File: src/rtl/ov7670_luma_capture_if.sv
// Bus bundle between the OV7670 camera side and the luma capture stage.
// The capture stage (slave) receives the camera byte stream and controls,
// and drives the frame-RAM write port plus frame status.
interface ov7670_luma_capture_if #(
  parameter int ADDR_W = 19
);
  logic              vsync;
  logic              href;
  logic [7:0]        din;
  logic              decimate;
  logic              pause;
  logic [ADDR_W-1:0] addr;
  logic [7:0]        dout;
  logic              we;
  logic              frame_done;
  logic [7:0]        frame_cnt;
  logic              line_err;

  modport master (
    output vsync, href, din, decimate, pause,
    input  addr, dout, we, frame_done, frame_cnt, line_err
  );

  modport slave (
    input  vsync, href, din, decimate, pause,
    output addr, dout, we, frame_done, frame_cnt, line_err
  );
endinterface

File: src/rtl/ov7670_luma_capture.sv
// OV7670 luma capture: frames the YUV422 byte stream with VSYNC/HREF, keeps
// the Y byte of every pixel and writes it to linear RAM addresses, with
// optional 2x2 decimation, frame completion pulse, frame counter and a
// sticky line-length error flag.
module ov7670_luma_capture #(
  parameter int WIDTH   = 640,
  parameter int HEIGHT  = 480,
  parameter int ADDR_W  = 19,
  parameter int Y_FIRST = 1
) (
  input  logic                   pclk,
  input  logic                   rst,
  ov7670_luma_capture_if.slave   bus
);

  // x counts one past WIDTH so that over-long lines are still detected.
  localparam int XW = $clog2(WIDTH + 2);
  localparam int YW = $clog2(HEIGHT + 1);
  localparam logic [XW-1:0]     X_END    = XW'(WIDTH);
  localparam logic [XW-1:0]     X_SAT    = XW'(WIDTH + 1);
  localparam logic [YW-1:0]     Y_END    = YW'(HEIGHT);
  localparam logic [ADDR_W:0]   LIM_FULL = (ADDR_W + 1)'(WIDTH * HEIGHT);
  localparam logic [ADDR_W:0]   LIM_DEC  = (ADDR_W + 1)'(WIDTH * HEIGHT / 4);
  // Byte phase that carries Y within a pixel pair.
  localparam logic              Y_PH     = (Y_FIRST != 0) ? 1'b0 : 1'b1;

  typedef enum logic [1:0] {
    S_SYNC,
    S_VBLANK,
    S_ACTIVE
  } state_t;

  state_t            state_reg;
  logic              href_d_reg;
  logic              vsync_d_reg;
  logic              ph_reg;
  logic [XW-1:0]     x_reg;
  logic [YW-1:0]     y_reg;
  logic [ADDR_W-1:0] wr_ptr_reg;
  logic              dec_l_reg;
  logic [ADDR_W-1:0] addr_reg;
  logic [7:0]        dout_reg;
  logic              we_reg;
  logic              frame_done_reg;
  logic [7:0]        frame_cnt_reg;
  logic              line_err_reg;

  logic              href_rise;
  logic              href_fall;
  logic              vs_rise;
  logic              vs_fall;
  logic              ph_cur;
  logic [XW-1:0]     x_cur;
  logic              y_byte;
  logic [ADDR_W:0]   limit;
  logic              wr_ok;

  // Edge detection, effective byte phase / pixel index and the write decision.
  always_comb begin
    href_rise = bus.href & ~href_d_reg;
    href_fall = ~bus.href & href_d_reg;
    vs_rise   = bus.vsync & ~vsync_d_reg;
    vs_fall   = ~bus.vsync & vsync_d_reg;
    // The first byte of a line is always phase 0 at pixel 0.
    ph_cur    = href_rise ? 1'b0 : ph_reg;
    x_cur     = href_rise ? '0 : x_reg;
    y_byte    = bus.href && (ph_cur == Y_PH);
    limit     = dec_l_reg ? LIM_DEC : LIM_FULL;
    wr_ok     = y_byte
              && (x_cur < X_END)
              && (y_reg < Y_END)
              && (!dec_l_reg || (!x_cur[0] && !y_reg[0]))
              && ({1'b0, wr_ptr_reg} < limit);
  end

  // Frame FSM, pixel/line counters and registered RAM write port.
  always_ff @(posedge pclk) begin
    if (rst) begin
      state_reg      <= S_SYNC;
      href_d_reg     <= 1'b0;
      vsync_d_reg    <= 1'b0;
      ph_reg         <= 1'b0;
      x_reg          <= '0;
      y_reg          <= '0;
      wr_ptr_reg     <= '0;
      dec_l_reg      <= 1'b0;
      addr_reg       <= '0;
      dout_reg       <= '0;
      we_reg         <= 1'b0;
      frame_done_reg <= 1'b0;
      frame_cnt_reg  <= '0;
      line_err_reg   <= 1'b0;
    end else begin
      href_d_reg     <= bus.href;
      vsync_d_reg    <= bus.vsync;
      we_reg         <= 1'b0;
      frame_done_reg <= 1'b0;
      case (state_reg)
        S_SYNC: begin
          // Any partial frame is dropped until the next vertical blank.
          if (bus.vsync) state_reg <= S_VBLANK;
        end
        S_VBLANK: begin
          if (vs_fall) begin
            if (bus.pause) begin
              state_reg <= S_SYNC;
            end else begin
              dec_l_reg    <= bus.decimate;
              x_reg        <= '0;
              y_reg        <= '0;
              ph_reg       <= 1'b0;
              wr_ptr_reg   <= '0;
              line_err_reg <= 1'b0;
              state_reg    <= S_ACTIVE;
            end
          end
        end
        S_ACTIVE: begin
          if (bus.href) begin
            ph_reg <= ~ph_cur;
            if (ph_cur) x_reg <= (x_cur == X_SAT) ? x_cur : x_cur + XW'(1);
            else        x_reg <= x_cur;
            // A line beyond the last row is an error and never writes.
            if (href_rise && (y_reg == Y_END)) line_err_reg <= 1'b1;
            if (wr_ok) begin
              addr_reg   <= wr_ptr_reg;
              dout_reg   <= bus.din;
              we_reg     <= 1'b1;
              wr_ptr_reg <= wr_ptr_reg + ADDR_W'(1);
            end
          end
          if (href_fall) begin
            if ((x_reg != X_END) || ph_reg) line_err_reg <= 1'b1;
            if (y_reg != Y_END) y_reg <= y_reg + YW'(1);
          end
          if (vs_rise) begin
            frame_done_reg <= 1'b1;
            frame_cnt_reg  <= frame_cnt_reg + 8'd1;
            state_reg      <= S_VBLANK;
            // Frame cut while a line is still in progress.
            if (bus.href) line_err_reg <= 1'b1;
          end
        end
        default: state_reg <= S_SYNC;
      endcase
    end
  end

  assign bus.addr       = addr_reg;
  assign bus.dout       = dout_reg;
  assign bus.we         = we_reg;
  assign bus.frame_done = frame_done_reg;
  assign bus.frame_cnt  = frame_cnt_reg;
  assign bus.line_err   = line_err_reg;

endmodule

File: src/flat_wrapper.sv
// flat-port wrapper written by rule: the top's interface ports become plain ports
module ov7670_luma_capture_flat 
#(
  parameter int WIDTH   = 640,
  parameter int HEIGHT  = 480,
  parameter int ADDR_W  = 19,
  parameter int Y_FIRST = 1
)
  (pclk, rst, bus_vsync, bus_href, bus_din, bus_decimate, bus_pause, bus_addr, bus_dout, bus_we, bus_frame_done, bus_frame_cnt, bus_line_err);
  ov7670_luma_capture_if #(.ADDR_W(ADDR_W)) bus_i ();
  input  logic pclk;
  input  logic rst;
  input wire logic [$bits(bus_i.vsync)-1:0] bus_vsync;
  input wire logic [$bits(bus_i.href)-1:0] bus_href;
  input wire logic [$bits(bus_i.din)-1:0] bus_din;
  input wire logic [$bits(bus_i.decimate)-1:0] bus_decimate;
  input wire logic [$bits(bus_i.pause)-1:0] bus_pause;
  output wire logic [$bits(bus_i.addr)-1:0] bus_addr;
  output wire logic [$bits(bus_i.dout)-1:0] bus_dout;
  output wire logic [$bits(bus_i.we)-1:0] bus_we;
  output wire logic [$bits(bus_i.frame_done)-1:0] bus_frame_done;
  output wire logic [$bits(bus_i.frame_cnt)-1:0] bus_frame_cnt;
  output wire logic [$bits(bus_i.line_err)-1:0] bus_line_err;
  assign bus_i.vsync = bus_vsync;
  assign bus_i.href = bus_href;
  assign bus_i.din = bus_din;
  assign bus_i.decimate = bus_decimate;
  assign bus_i.pause = bus_pause;
  assign bus_addr = bus_i.addr;
  assign bus_dout = bus_i.dout;
  assign bus_we = bus_i.we;
  assign bus_frame_done = bus_i.frame_done;
  assign bus_frame_cnt = bus_i.frame_cnt;
  assign bus_line_err = bus_i.line_err;
  ov7670_luma_capture #(.WIDTH(WIDTH), .HEIGHT(HEIGHT), .ADDR_W(ADDR_W), .Y_FIRST(Y_FIRST)) u_core (.pclk(pclk), .rst(rst), .bus(bus_i));
endmodule
File: config.mk
export PLATFORM = ihp-sg13g2
export DESIGN_NAME = ov7670_luma_capture_flat
export DESIGN_NICKNAME = d
export VERILOG_FILES = /design/src/rtl/ov7670_luma_capture_if.sv /design/src/rtl/ov7670_luma_capture.sv /design/src/flat_wrapper.sv
export SDC_FILE = /design/constraint.sdc
export NUM_CORES = 1
export LEC_CHECK = 0
export BUFFER_PORTS_ARGS = -buffer_cell sg13g2_buf_2
export CORE_AREA = 17 17 140 143
export CTS_CLUSTER_DIAMETER = 150
export CTS_CLUSTER_SIZE = 6
export DETAILED_ROUTE_END_ITERATION = 8
export DIE_AREA = 0 0 157 160
export PLACE_DENSITY_LB_ADDON = 0.25
export SLEW_MARGIN = 15
export SYNTH_ARGS = -nofsm -noshare
export SYNTH_HDL_FRONTEND = slang
export SYNTH_SLANG_ARGS = --single-unit
File: constraint.sdc
create_clock -name pclk -period 1.44 [get_ports pclk]
set_clock_uncertainty 0.1 [all_clocks]
set_input_delay 0.144 -clock pclk [delete_from_list [all_inputs] [get_ports pclk]]
set_output_delay 0.144 -clock pclk [all_outputs]
set_load 0.1 [all_outputs]
==> results.md <==
* Die Wd at 157 µm
* Clock Latency Late Sink at ~340 ps
* Clock transition at path regs at 40 ps
* Worst hold slack at about 100 ps
* Row count at 32
* Peak VDD IR at approximately 6.4 mV
* Crit-path max cell delay at 220 ps
* Required @ worst endpoint at 1560 ps
* Vias in the first global route at 4,069
* Finished Core Util at a little over two thirds
* CTS tree: done
* CP delay by family, top: buffers and inverters
* Pwr per Cell Area at 460.0 nW/µm²
* Setup crit end kind: register
* Number of synthesized register bits at just over 80
* Ant diodes at 0
* Synth unique cells at 35
* Remaining DRCs at 0
* Pre-CTS setup slack at -87.66 ps
* Share of layout cells above drive strength 1 at 16.62%
* Sequential fraction of the synthesis area at 49.63%
* Gpl congestion at between 0.4 and 0.5
* Drt pass-1 iters at 5
* Area delta synth->final at 27.21%
* Storage element area at 4035 µm²
* Final #Nets at 718
* Design area at 10,300 µm²
* Setup TNS at -7.786 ps
* CP Data Arrival Time at approximately 1600 ps
* Crit start category: register
* Total clock sinks at 82
* Number of buffers inserted by port buffering at 51
* Largest net degree at the start of global routing at 17
* Initial antenna violation count at 0
* Vias at 4,187
* Unrepaired setup endpoints after global routing: yes
* Hold Crit Class: input pin to register
* H-Tree Depth at 4
* GRT Total Usage at 8.435%
* CP cell instances: buf_8 -> a21o_1 -> a22oi_1 -> nand3_1 -> buf_4 -> buf_1 -> nor3_1 -> mux2_1
* DPL Wire Length at 11.32 mm
* ANT nets after route at 0
* Final Setup Violations at 1
* Slew @ Worst Pin at between 200 and 300 ps
* Drt via density at approximately 6
* Final Hold Fails at 0
* CP max FO at 6
* Gr ovfl total at 0
* Cells after Synth at 485
* Ys Warns at 1
* Starting Density at between 50% and 60%
* CTS Root Buffer Type: buf_4
* Max Slew Vio Count at 0
* I/O pin count at between 50 and 60
* Min Tclk post-route at 1448 ps
* Fmax at 690.7 MHz
* Dpl cell area at around 9000 µm²
* Max Cap Viol at 0
* Core box area at 14,810 µm²
* Worst Path Buf+Inv at 3
* Status: complete, but fails checks
* Headroom to the max-slew limit at 89.65%
* Failing checks: max-fanout violations, negative setup slack
* Longest Clk Path Bufs at 2
* Final worst slack at -7.786 ps
* Post-Syn Area at 8094 µm²
* Syn_area_per_cell at 16.69 µm²
* Cell leakage power at 340.5 nW
* Die Area at 25,120 µm²
* Routed WL per cell at 21.94 µm
* First-pass GRT wire length at 24.88 mm
* Crit-path slowest cell: dfrbpq_2
* Max-fanout violation count at 1
* # fillers at 704
* Tcrit/Tclk final at 100.5%
* Path type of the worst setup path: register to register
* Starting DRT DRC Count at between 200 and 250
* Area of the multi-input gates at 3549 µm²
* Die height at 160 µm
* Num CTS Buffers at 17
* Routed Wire Length at roughly 16 mm
* # Taps at 0
layer usage:
layer / wire length (µm) / vias up / part of all wire [%] / track usage (%)
Metal4: 1084 / 6 / 6.9 / 0.6841
Metal3: 6117 / 197 / 39 / 12.41
Metal5: 15 / - / 0.095 / 0
Metal1: - / 2125 / - / -
Metal2: 8494 / 1859 / 54 / 21.58
kinds of logic (layout without fill, tap and decap cells):
family	after synthesis	in the layout	synth area share, %
AND/OR/NAND/NOR	209	209	24.39
AO/OA/AOI/OAI	105	105	12.44
flip-flops	82	82	49.63
buffers and inverters	55	205	6.680
multiplexers	19	19	4.259
XOR/XNOR	14	14	2.511
other	1	82	0.08967
power by group:
part           total, mW  switching [mW]  internal (mW)
clock               1.50           0.631          0.867
combinational      0.146          0.0896         0.0566
sequential          3.09         0.00427           3.09
cell usage in the layout (no fill, tap or decap), types with 2 or more instances in the layout:
cell type,count
a21o_1,7
a21oi_1,49
a221oi_1,3
a22oi_1,4
and2_1,25
and3_1,4
and4_1,4
buf_1,72
buf_2,64
buf_4,8
buf_8,24
dfrbpq_1,72
dfrbpq_2,10
dlygate4sd3_1,12
inv_1,25
mux2_1,19
nand2_1,15
nand2b_1,7
nand3_1,46
nand3b_1,7
nand4_1,13
nor2_1,45
nor2_2,2
nor2b_1,6
nor3_1,11
nor3_2,2
nor4_1,2
nor4_2,4
o21ai_1,41
or2_1,3
or3_1,8
tiehi,82
xnor2_1,7
xor2_1,7
layout make-up:
type	count	share of cell area [%]
Sequential cell	82	39.19
Multi-Input combinational cell	347	34.47
Timing Repair Buffer	163	15.44
Tie cell	82	5.780
Clock buffer	17	3.806
Clock inverter	14	0.7401
Inverter	11	0.5815
repair_timing:
action,in CTS,in global routing
hold buffers,12,0
gates resized for setup,5,36
setup buffers,4,27
gates cloned,0,0
endpoints found under the hold margin,13,0
endpoints found under the setup margin,18,48
pin swaps,1,17
tightest hold or removal path, cell delays in order:
cell and delay [ps]:
buf_2 50, nand2b_1 70, nor3_1 40, buf_2 90, nand2_1 50, a21oi_1 50
Yosys cell counts:
| cell | count | share of area, % |
|---|---|---|
| nand3_1 | 46 | 5.2 |
| nor4_1 | 2 | 0.27 |
| or3_1 | 8 | 1.3 |
| nor2_1 | 46 | 4.1 |
| a21oi_2 | 1 | 0.18 |
| mux2_1 | 19 | 4.3 |
| nor3_1 | 12 | 1.3 |
| buf_1 | 14 | 1.3 |
| buf_4 | 9 | 1.6 |
| xor2_1 | 7 | 1.3 |
| buf_2 | 17 | 1.9 |
| buf_8 | 4 | 1.2 |
| a21oi_1 | 49 | 5.5 |
| a21o_1 | 7 | 1.1 |
| and2_1 | 25 | 2.8 |
| inv_1 | 11 | 0.74 |
| dfrbpq_1 | 82 | 50 |
| nor4_2 | 4 | 1.1 |
| a221oi_1 | 3 | 0.54 |
| nor2b_1 | 7 | 0.78 |
| xnor2_1 | 7 | 1.3 |
| or4_1 | 1 | 0.18 |
| nand4_1 | 13 | 1.7 |
| nand2_1 | 15 | 1.3 |
| tiehi | 1 | 0.090 |
| nand3b_1 | 7 | 1.1 |
| o21ai_1 | 41 | 4.6 |
| or2_1 | 3 | 0.34 |
| or2_2 | 1 | 0.13 |
| nand2b_1 | 8 | 0.90 |
| nor2_2 | 1 | 0.13 |
| nor3_2 | 1 | 0.20 |
| and3_1 | 5 | 0.78 |
| and4_1 | 4 | 0.72 |
| a22oi_1 | 4 | 0.54 |
per-stage QoR:
step / cells / power [mW]
2_1_floorplan: 566 / 3.204
3_3_place_gp: 644 / 3.238
3_5_place_dp: 644 / 3.240
4_1_cts: 691 / 4.764
5_1_grt: 716 / 4.884
6_report: 716 / 4.736
final timing paths:
path / depth (start not counted) / slack (ps) / endpoint / startpoint
max: 8 / -8 / u_core.wr_ptr_reg[16] / u_core.wr_ptr_reg[13]
min: 6 / 100 / u_core.dec_l_reg / bus_pause
max reg2reg: 8 / -8 / u_core.wr_ptr_reg[16] / u_core.wr_ptr_reg[13]
min reg2reg: 2 / 210 / u_core.bus.addr[7] / u_core.bus.addr[7]
(Power assumes the default switching activity.)
